### src/rtl/register_arbiter.sv
// Round-robin arbiter giving four requesters write access to one shared register,
// using a 4-phase req/ack handshake.
//
//   state | meaning
//   IDLE  | no owner; arbitrate among pending requests
//   WRITE | winner's latched data presented with reg_load high for one cycle
//   ACK   | ack to winner held until it drops its request
module register_arbiter #(
  parameter int WIDTH = 16
) (
  input  logic             clk,
  input  logic             reset,
  input  logic [3:0]       req,
  input  logic [WIDTH-1:0] data0,
  input  logic [WIDTH-1:0] data1,
  input  logic [WIDTH-1:0] data2,
  input  logic [WIDTH-1:0] data3,
  output logic [3:0]       grant,
  output logic [3:0]       ack,
  output logic [WIDTH-1:0] reg_in,
  output logic             reg_load,
  output logic             busy
);

  typedef enum logic [1:0] {
    IDLE  = 2'd0,
    WRITE = 2'd1,
    ACK   = 2'd2
  } state_t;

  state_t           state_q, state_d;
  logic [3:0]       grant_q, grant_d;
  logic [3:0]       ack_q, ack_d;
  logic [1:0]       ptr_q, ptr_d;
  logic [WIDTH-1:0] data_q, data_d;

  logic             win_found;
  logic [1:0]       win_idx;
  logic [1:0]       cand_idx;
  logic [WIDTH-1:0] win_data;
  logic             owner_req;

  // Search starts at ptr and wraps, so the last winner gets lowest priority.
  always_comb begin
    win_found = 1'b0;
    win_idx   = ptr_q;
    cand_idx  = ptr_q;
    for (int i = 0; i < 4; i++) begin
      cand_idx = ptr_q + 2'(i);
      if (!win_found && req[cand_idx]) begin
        win_found = 1'b1;
        win_idx   = cand_idx;
      end
    end
  end

  always_comb begin
    case (win_idx)
      2'd0:    win_data = data0;
      2'd1:    win_data = data1;
      2'd2:    win_data = data2;
      default: win_data = data3;
    endcase
  end

  assign owner_req = |(req & grant_q);

  always_comb begin
    state_d = state_q;
    grant_d = grant_q;
    ack_d   = ack_q;
    ptr_d   = ptr_q;
    data_d  = data_q;
    case (state_q)
      IDLE: begin
        if (win_found) begin
          state_d = WRITE;
          grant_d = 4'b0001 << win_idx;
          ptr_d   = win_idx + 2'd1;
          data_d  = win_data;
        end
      end
      WRITE: begin
        state_d = ACK;
        ack_d   = grant_q;
      end
      ACK: begin
        if (!owner_req) begin
          state_d = IDLE;
          grant_d = 4'b0000;
          ack_d   = 4'b0000;
        end
      end
      default: begin
        state_d = IDLE;
        grant_d = 4'b0000;
        ack_d   = 4'b0000;
      end
    endcase
  end

  always_ff @(posedge clk or posedge reset) begin
    if (reset) begin
      state_q <= IDLE;
      grant_q <= 4'b0000;
      ack_q   <= 4'b0000;
      ptr_q   <= 2'd0;
      data_q  <= '0;
    end else begin
      state_q <= state_d;
      grant_q <= grant_d;
      ack_q   <= ack_d;
      ptr_q   <= ptr_d;
      data_q  <= data_d;
    end
  end

  // reg_load decodes from state so reset removes it without waiting for a clock.
  assign grant    = grant_q;
  assign ack      = ack_q;
  assign reg_in   = data_q;
  assign reg_load = (state_q == WRITE);
  assign busy     = (state_q != IDLE);

endmodule
### config.mk
export PLATFORM = ihp-sg13g2
export DESIGN_NAME = register_arbiter
export DESIGN_NICKNAME = d
export VERILOG_FILES = /design/src/rtl/register_arbiter.sv
export SDC_FILE = /design/constraint.sdc
export NUM_CORES = 1
export LEC_CHECK = 0
export ABC_AREA = 0
export BUFFER_PORTS_ARGS = -buffer_cell sg13g2_buf_2
export CAP_MARGIN = 20
export CORE_MARGIN = 17
export CORE_UTILIZATION = 30
export CTS_BUF_LIST = sg13g2_buf_4 sg13g2_buf_8 sg13g2_buf_16
export DETAILED_ROUTE_END_ITERATION = 10
export PLACE_DENSITY = 0.56
export SLEW_MARGIN = 20
export SYNTH_ARGS = -nofsm -noshare
export SYNTH_HDL_FRONTEND = slang
export SYNTH_SLANG_ARGS = --single-unit
### constraint.sdc
create_clock -name clk -period 2.4 [get_ports clk]
set_clock_uncertainty 0.15 [all_clocks]
set_input_delay 0.48 -clock clk [delete_from_list [all_inputs] [get_ports clk]]
set_output_delay 0.48 -clock clk [all_outputs]
set_load 0.01 [all_outputs]
==> results of run 1 <==
==> kinds of logic (layout without fill, tap and decap cells) <==
| kind of cell | Yosys count | after routing |
|---|---|---|
| simple gates | 29 | 29 |
| buf+inv | 47 | 151 |
| flops | 28 | 28 |
| compound gates | 79 | 79 |
==> through the flow <==
step	setup slack, ns	util [%]	power (uW)	area [um2]	cells
5_1_grt	0.5953	38.76	2171	3803	287
4_1_cts	0.7266	38.76	2049	3803	287
3_5_place_dp	0.5229	38.02	1879	3730	282
3_3_place_gp	0.5450	38.02	1869	3730	282
6_report	0.7447	38.76	2025	3803	287
2_1_floorplan	0.9869	-	1649	3035	183
==> registers in the layout, indices dropped and copies added (netlist names) <==
signal,cells
ack,4
reg_in,16
ptr_q,2
grant,4
state_q,2
==> per-layer routing <==
| metal | track usage [%] | vias to the layer above | wire (um) |
|---|---|---|---|
| Metal3 | 9.772 | 12 | 3541 |
| Metal2 | 14.39 | 724 | 4283 |
| Metal5 | 0 | - | 0 |
| Metal4 | 0 | 0 | 39 |
| Metal1 | - | 913 | - |
==> layout make-up <==
type,instances,share of cell area (%)
clock buffers,5,1.908
flip-flops and latches,28,36.07
repair buffers,115,26.57
multi-input cells,108,30.87
inverters,31,4.580
==> critical path: cells and delay by family <==
kind | cells | cell delay, ns
compound gates | 4 | 0.56
buf+inv | 4 | 0.53
==> worst min path at each step <==
stage	startpoint	endpoint	slack, ns
after global routing	reg_in[5]$_DFFE_PP0P_	reg_in[5]$_DFFE_PP0P_	0.17
after detailed placement	reg_in[7]$_DFFE_PP0P_	reg_in[7]$_DFFE_PP0P_	0.14
final	reg_in[5]$_DFFE_PP0P_	reg_in[5]$_DFFE_PP0P_	0.15
after CTS	reg_in[0]$_DFFE_PP0P_	reg_in[0]$_DFFE_PP0P_	0.15
after floorplan	reg_in[10]$_DFFE_PP0P_	reg_in[10]$_DFFE_PP0P_	0.15
after global placement	reg_in[4]$_DFFE_PP0P_	reg_in[4]$_DFFE_PP0P_	0.14
==> where the power goes <==
part | internal, uW | switching, uW | total, uW
sequential | 940 | 95.4 | 1040
clock | 77.0 | 90.7 | 168
combinational | 363 | 459 | 822
==> placed cells by master (no fill, tap or decap), types with 2 or more instances in the layout <==
cell type / n
buf_2: 97
a22oi_1: 46
inv_1: 30
dfrbpq_1: 28
buf_1: 18
a221oi_1: 17
o21ai_1: 10
nor2b_1: 6
nand2_1: 5
buf_4: 5
nor2_1: 3
and2_1: 3
a21oi_1: 3
or2_1: 2
a21o_1: 2
nand3b_1: 2
nand2b_1: 2
==> results.sh, run 1 <==
export IMPL_grt_pass1_wl_um=11850
export IMPL_area_growth_pct=25.28
export IMPL_fill_cells=662
export IMPL_die_w_um=134.6
export IMPL_final_seq_area_mm2=0.001372
export IMPL_p_leak_uw=0.3895
export IMPL_via_per_inst=5.746
export IMPL_worst_pin_slew_ns=0.4302
export IMPL_cts_resized=0
export IMPL_synth_common_cells="46 x a22oi_1, 30 x inv_1, 28 x dfrbpq_1"
export IMPL_clockBufferDepth=2
export IMPL_crit_path_end="reg_in[7]$_DFFE_PP0P_"
export IMPL_fin_tns_setup_ns=0
export IMPL_core_mm2=0.009812
export IMPL_ir_drop_mv=6.117
export IMPL_antenna_left=0
export IMPL_n_tap_cell=0
export IMPL_yosys_area_share_simple_pct=8.851
export IMPL_fin_crit_sh_pct=68.97
export IMPL_crit_arrival_ns=1.57
export IMPL_critPathLaunch="req[2]"
export IMPL_nets=359
export IMPL_synth_largest_area_cell="dfrbpq_1"
export IMPL_critPathLaunchType="input port"
export IMPL_synth_comb_area_leader="compound AO/OA/AOI/OAI gates"
export IMPL_drt_initial_drc_count=141
export IMPL_yosysWarnings=1
export IMPL_seq_area_frac_synth_pct=45.21
export IMPL_r2r_slack_ns=0.79
export IMPL_holdWs_ns=0.1498
export IMPL_min_path_type="flop to flop"
export IMPL_numCtsBuffers=5
export IMPL_gp_congestion=0.5716
export IMPL_slew_violations=0
export IMPL_num_rows=26
export IMPL_cts_tree="done"
export IMPL_synth_xor_area_share_pct=0
export IMPL_worst_r2r_endpoint="reg_in[7]$_DFFE_PP0P_"
export IMPL_drv_fanout=0
export IMPL_wire_per_inst_um=27.40
export IMPL_cts_root_buf="buf_4"
export IMPL_antenna_cells=0
export IMPL_clk_pin_slew_ns=0.05
export IMPL_vias=1649
export IMPL_synth_compound_area_share_pct=29.79
export IMPL_antenna_found_initial=0
export IMPL_io_pins=96
export IMPL_synth_nets=253
export IMPL_syn_area_per_cell_um2=16.59
export IMPL_rsz0062_at_grt="no"
export IMPL_synth_seq_cells=28
export IMPL_multi_input_area_mm2=0.001174
export IMPL_finalCriticalPeriod_ns=1.655
export IMPL_syn_area_mm2=0.003035
export IMPL_clock_sinks=28
export IMPL_synth_most_common_cell="a22oi_1"
export IMPL_cp_end_kind="flop"
export IMPL_critPathMaxStageDelay_ns=0.25
export IMPL_grt_overflow=0
export IMPL_maxSlewHeadroom_pct=82.84
export IMPL_grt_use_total_pct=5.912
export IMPL_crit_type="input port to flop"
export IMPL_ys_flop_type="dfrbpq_1"
export IMPL_fmax_mhz=604.1
export IMPL_wl_um=7865
export IMPL_dieHeight_um=134.6
export IMPL_synth_distinct_cells=26
export IMPL_initial_core_util_pct=30.94
export IMPL_htreeDepth=2
export IMPL_grt_max_degree=9
export IMPL_drc=0
export IMPL_min_path_cells=2
export IMPL_grt_pass1_vias=1822
export IMPL_critPathMaxFanout=8
export IMPL_max_cap_violations=0
export IMPL_synthCells=183
export IMPL_reg2reg_from="ptr_q[0]$_DFFE_PP0P_"
export IMPL_status="finished clean"
export IMPL_final_hold_viol_count=0
export IMPL_insertion_delay_ns=0.19
export IMPL_required_ns=2.32
export IMPL_dpl_hpwl_um=6440
export IMPL_port_buffers=95
export IMPL_design_die_area_mm2=0.01811
export IMPL_drive_above_1_share_pct=37.63
export IMPL_cts_setup_buffers=0
export IMPL_crit_path_top_delay_cell="o21ai_1"
export IMPL_cp_cell_sequence="buf_2 > buf_1 > inv_1 > a221oi_1 > o21ai_1 > buf_1 > a22oi_1 > a22oi_1"
export IMPL_setup_viol=0
export IMPL_first_pass_iters=4
export IMPL_cts_hold_buf=0
export IMPL_ff2ff_path_depth=7
export IMPL_synth_top_area_share_pct=45.21
export IMPL_ys_top_cells_by_area="dfrbpq_1 45%, a22oi_1 16%, a221oi_1 8.1%"
export IMPL_synthMuxAreaShare_pct=0
export IMPL_powerDensity_mw_per_mm2=532.5
(Power assumes the default switching activity.)
==> run 2, diff against run 1 <==
--- a/config.mk
+++ b/config.mk
@@ -5,14 +5,14 @@
 export SDC_FILE = /design/constraint.sdc
 export NUM_CORES = 1
 export LEC_CHECK = 0
-export ABC_AREA = 0
+export ABC_AREA = 1
 export BUFFER_PORTS_ARGS = -buffer_cell sg13g2_buf_2
 export CAP_MARGIN = 20
 export CORE_MARGIN = 17
 export CORE_UTILIZATION = 30
 export CTS_BUF_LIST = sg13g2_buf_4 sg13g2_buf_8 sg13g2_buf_16
 export DETAILED_ROUTE_END_ITERATION = 10
-export PLACE_DENSITY = 0.56
+export PLACE_DENSITY = 0.57
 export SLEW_MARGIN = 20
 export SYNTH_ARGS = -nofsm -noshare
 export SYNTH_HDL_FRONTEND = slang
==> constraint.sdc (replaced) <==
create_clock -name clk -period 1.4 [get_ports clk]
set_clock_uncertainty 0.15 [all_clocks]
set_input_delay 0.28 -clock clk [delete_from_list [all_inputs] [get_ports clk]]
set_output_delay 0.28 -clock clk [all_outputs]
set_load 0.01 [all_outputs]
==> run 2 against run 1 <==
The flow now finishes with violations (negative setup slack). Highest routed layer unchanged. Hold slack got worse by 0.0040 ns. Routed wire length rose by 29%. Critical path type is now flop to flop. Die area rose by 13%. Core utilization rose by 8.9 points. Via count rose by 39%. Sequential share of layout area fell by 11 points. Sequential cell count did not move. Non-clock buffer count rose by 58. First-iteration DRC count fell by 31%. Largest cell class is now multi-input combinational cells. Cell count rose by 56%. Critical endpoint is now reg_in[3]$_DFFE_PP0P_.
==> results.sh, run 2 <==
export IMPL_via_per_inst=5.107
export IMPL_seq_area_frac_synth_pct=38.63
export IMPL_core_mm2=0.01148
export IMPL_synth_most_common_cell="nand3_1"
export IMPL_slew_violations=0
export IMPL_max_cap_violations=0
export IMPL_setup_viol=23
export IMPL_critPathLaunchType="flop"
export IMPL_crit_type="flop to flop"
export IMPL_ys_flop_type="dfrbpq_1"
export IMPL_initial_core_util_pct=30.93
export IMPL_fin_util_pct=47.65
export IMPL_ys_top_cells_by_area="dfrbpq_1 39%, nand3_1 15%, nand2_1 11%"
export IMPL_cts_tree="done"
export IMPL_synth_common_cells="57 x nand3_1, 54 x nand2_1, 30 x nor2b_1"
export IMPL_metal3WireLength_um=4182
export IMPL_io_pins=96
export IMPL_clockBufferDepth=2
export IMPL_synth_nets=349
export IMPL_drt_initial_drc_count=97
export IMPL_port_buffers=95
export IMPL_reg2reg_from="ptr_q[0]$_DFFE_PP0P_"
export IMPL_clk_pin_slew_ns=0.05
export IMPL_num_rows=28
export IMPL_worst_slack_ns=-0.3686
export IMPL_die_w_um=142.8
export IMPL_syn_area_mm2=0.003551
export IMPL_finalCriticalPeriod_ns=1.769
export IMPL_metal3_usage_pct=10.23
export IMPL_final_hold_viol_count=0
export IMPL_htreeDepth=2
export IMPL_grt_max_degree=9
export IMPL_synth_largest_area_cell="dfrbpq_1"
export IMPL_area_growth_pct=54.06
export IMPL_metal4WireLength_um=222
export IMPL_antenna_left=0
export IMPL_largest_reg_flops=16
export IMPL_synth_distinct_cells=22
export IMPL_grt_use_total_pct=6.545
export IMPL_min_path_type="flop to flop"
export IMPL_min_delay_start="ack[0]$_DFFE_PP0P_"
export IMPL_status="finished, violations left"
export IMPL_layout_common_cells="110 x buf_2, 57 x nand3_1, 42 x buf_1"
export IMPL_postLayoutCellArea_mm2=0.005470
export IMPL_drc=0
export IMPL_critPathLaunch="ptr_q[0]$_DFFE_PP0P_"
export IMPL_wl_metal2_um=5775
export IMPL_dpl_cell_area_mm2=0.004873
export IMPL_dieHeight_um=142.8
export IMPL_grt_pass1_vias=2395
export IMPL_insertion_delay_ns=0.19
export IMPL_dpl_hpwl_um=8255
export IMPL_cts_root_buf="buf_4"
export IMPL_n_tap_cell=0
export IMPL_antenna_cells=0
export IMPL_drive_above_1_share_pct=42.19
export IMPL_grt_pass1_wl_um=15060
export IMPL_cp_end_kind="flop"
export IMPL_place_inst=420
export IMPL_rsz0062_at_grt="yes"
export IMPL_violations="negative setup slack"
export IMPL_crit_arrival_ns=1.69
export IMPL_maxSlewHeadroom_pct=90.06
export IMPL_numCtsBuffers=5
export IMPL_synth_seq_cells=28
export IMPL_syn_area_per_cell_um2=12.73
export IMPL_first_pass_iters=4
export IMPL_worst_pin_slew_ns=0.2492
export IMPL_drv_fanout=0
export IMPL_gp_congestion=0.5648
export IMPL_fin_cells=448
export IMPL_holdWs_ns=0.1458
export IMPL_vias=2288
export IMPL_synth_top_area_share_pct=38.63
export IMPL_wire_per_inst_um=22.72
export IMPL_design_die_area_mm2=0.02039
export IMPL_fmax_mhz=565.4
export IMPL_clock_sinks=28
export IMPL_antenna_found_initial=0
export IMPL_nets=517
export IMPL_wl_um=10180
export IMPL_critPathMaxFanout=7
export IMPL_synthCells=279
export IMPL_grt_overflow=0
export IMPL_grt_busiest_layer="Metal2"
export IMPL_fin_crit_sh_pct=126.3
export IMPL_use_metal4_pct=0
export IMPL_yosysWarnings=1
export IMPL_metal2_usage_pct=16.67
export IMPL_required_ns=1.32
export IMPL_final_common_cell="buf_2"
[run 2: cell types whose count changed in the layout (fill, tap and decap cells not counted), moves of 23 or more]
cell / delta
nor2b_1: +23
nand3_1: +56
a22oi_1: -46
nand2_1: +27
buf_1: +24
nand2_2: +27
[run 2: worst max-delay path, stage by stage (launching register included)]
cell and delay, ns:
dfrbpq_2 0.25, buf_2 0.10, xnor2_1 0.12, nand2_2 0.05
nand2_2 0.07, nor2_2 0.07, nand3b_1 0.12, nand2_2 0.06
xnor2_1 0.17, buf_8 0.14, buf_2 0.09, nand3_1 0.09
nand3_1 0.06, nor2b_1 0.04, nor2b_1 0.06
[run 2: path summary, 6_finish.rpt]
kind,endpoint,slack [ns],cells after the start
min in group asynchronous,reg_in[2]$_DFFE_PP0P_,0.26,2
hold reg to reg,ack[0]$_DFFE_PP0P_,0.15,2
max in group asynchronous,reg_in[0]$_DFFE_PP0P_,0.53,3
setup / recovery,reg_in[3]$_DFFE_PP0P_,-0.37,14
setup reg to reg,reg_in[3]$_DFFE_PP0P_,-0.37,14
hold / removal,ack[0]$_DFFE_PP0P_,0.15,2
[run 2: cell type report]
cell class | instances | area (um2)
clock buffers | 5 | 72.58
clock inverters | 3 | 16.33
fillers | 727 | 6011
inverters | 16 | 96.16
multi-input cells | 223 | 2088
flip-flops and latches | 28 | 1374
repair buffers | 173 | 1823
[run 2: what timing repair did]
item                                    4_1_cts  5_1_grt
gates resized for setup                      36       29
gates cloned                                  0        0
pin swaps                                    10       15
setup buffers                                12       12
hold buffers                                  0        0
endpoints found under the setup margin       23       23
[run 2: stage by stage]
step / setup slack (ns) / setup TNS (ns)
global route: -0.5207 / -10.81
detailed placement: -0.4228 / -7.734
floorplan: -0.2607 / -4.640
global placement: -0.3649 / -6.953
finish: -0.3686 / -7.416
CTS: -0.3404 / -5.826
[run 2: logic make-up (layout without fill, tap and decap cells)]
kind of cell,Yosys count,count (layout),share of synthesized area [%]
buffers and inverters,28,197,6.132
flip-flops,28,28,38.63
AND/OR/NAND/NOR,201,201,48.85
AO/OA/AOI/OAI,18,18,4.752
XOR/XNOR,4,4,1.635
[run 2: routing by layer]
layer / share of wire, % / vias to the layer above
Metal4: 2.2 / 0
Metal1: - / 1262
Metal3: 41 / 38
Metal2: 57 / 988
Metal5: 0 / -
Power of run 2 is left out: the tool's default activity adds up to more than one toggle a clock period on the data nets, which glitch-free logic cannot reach.
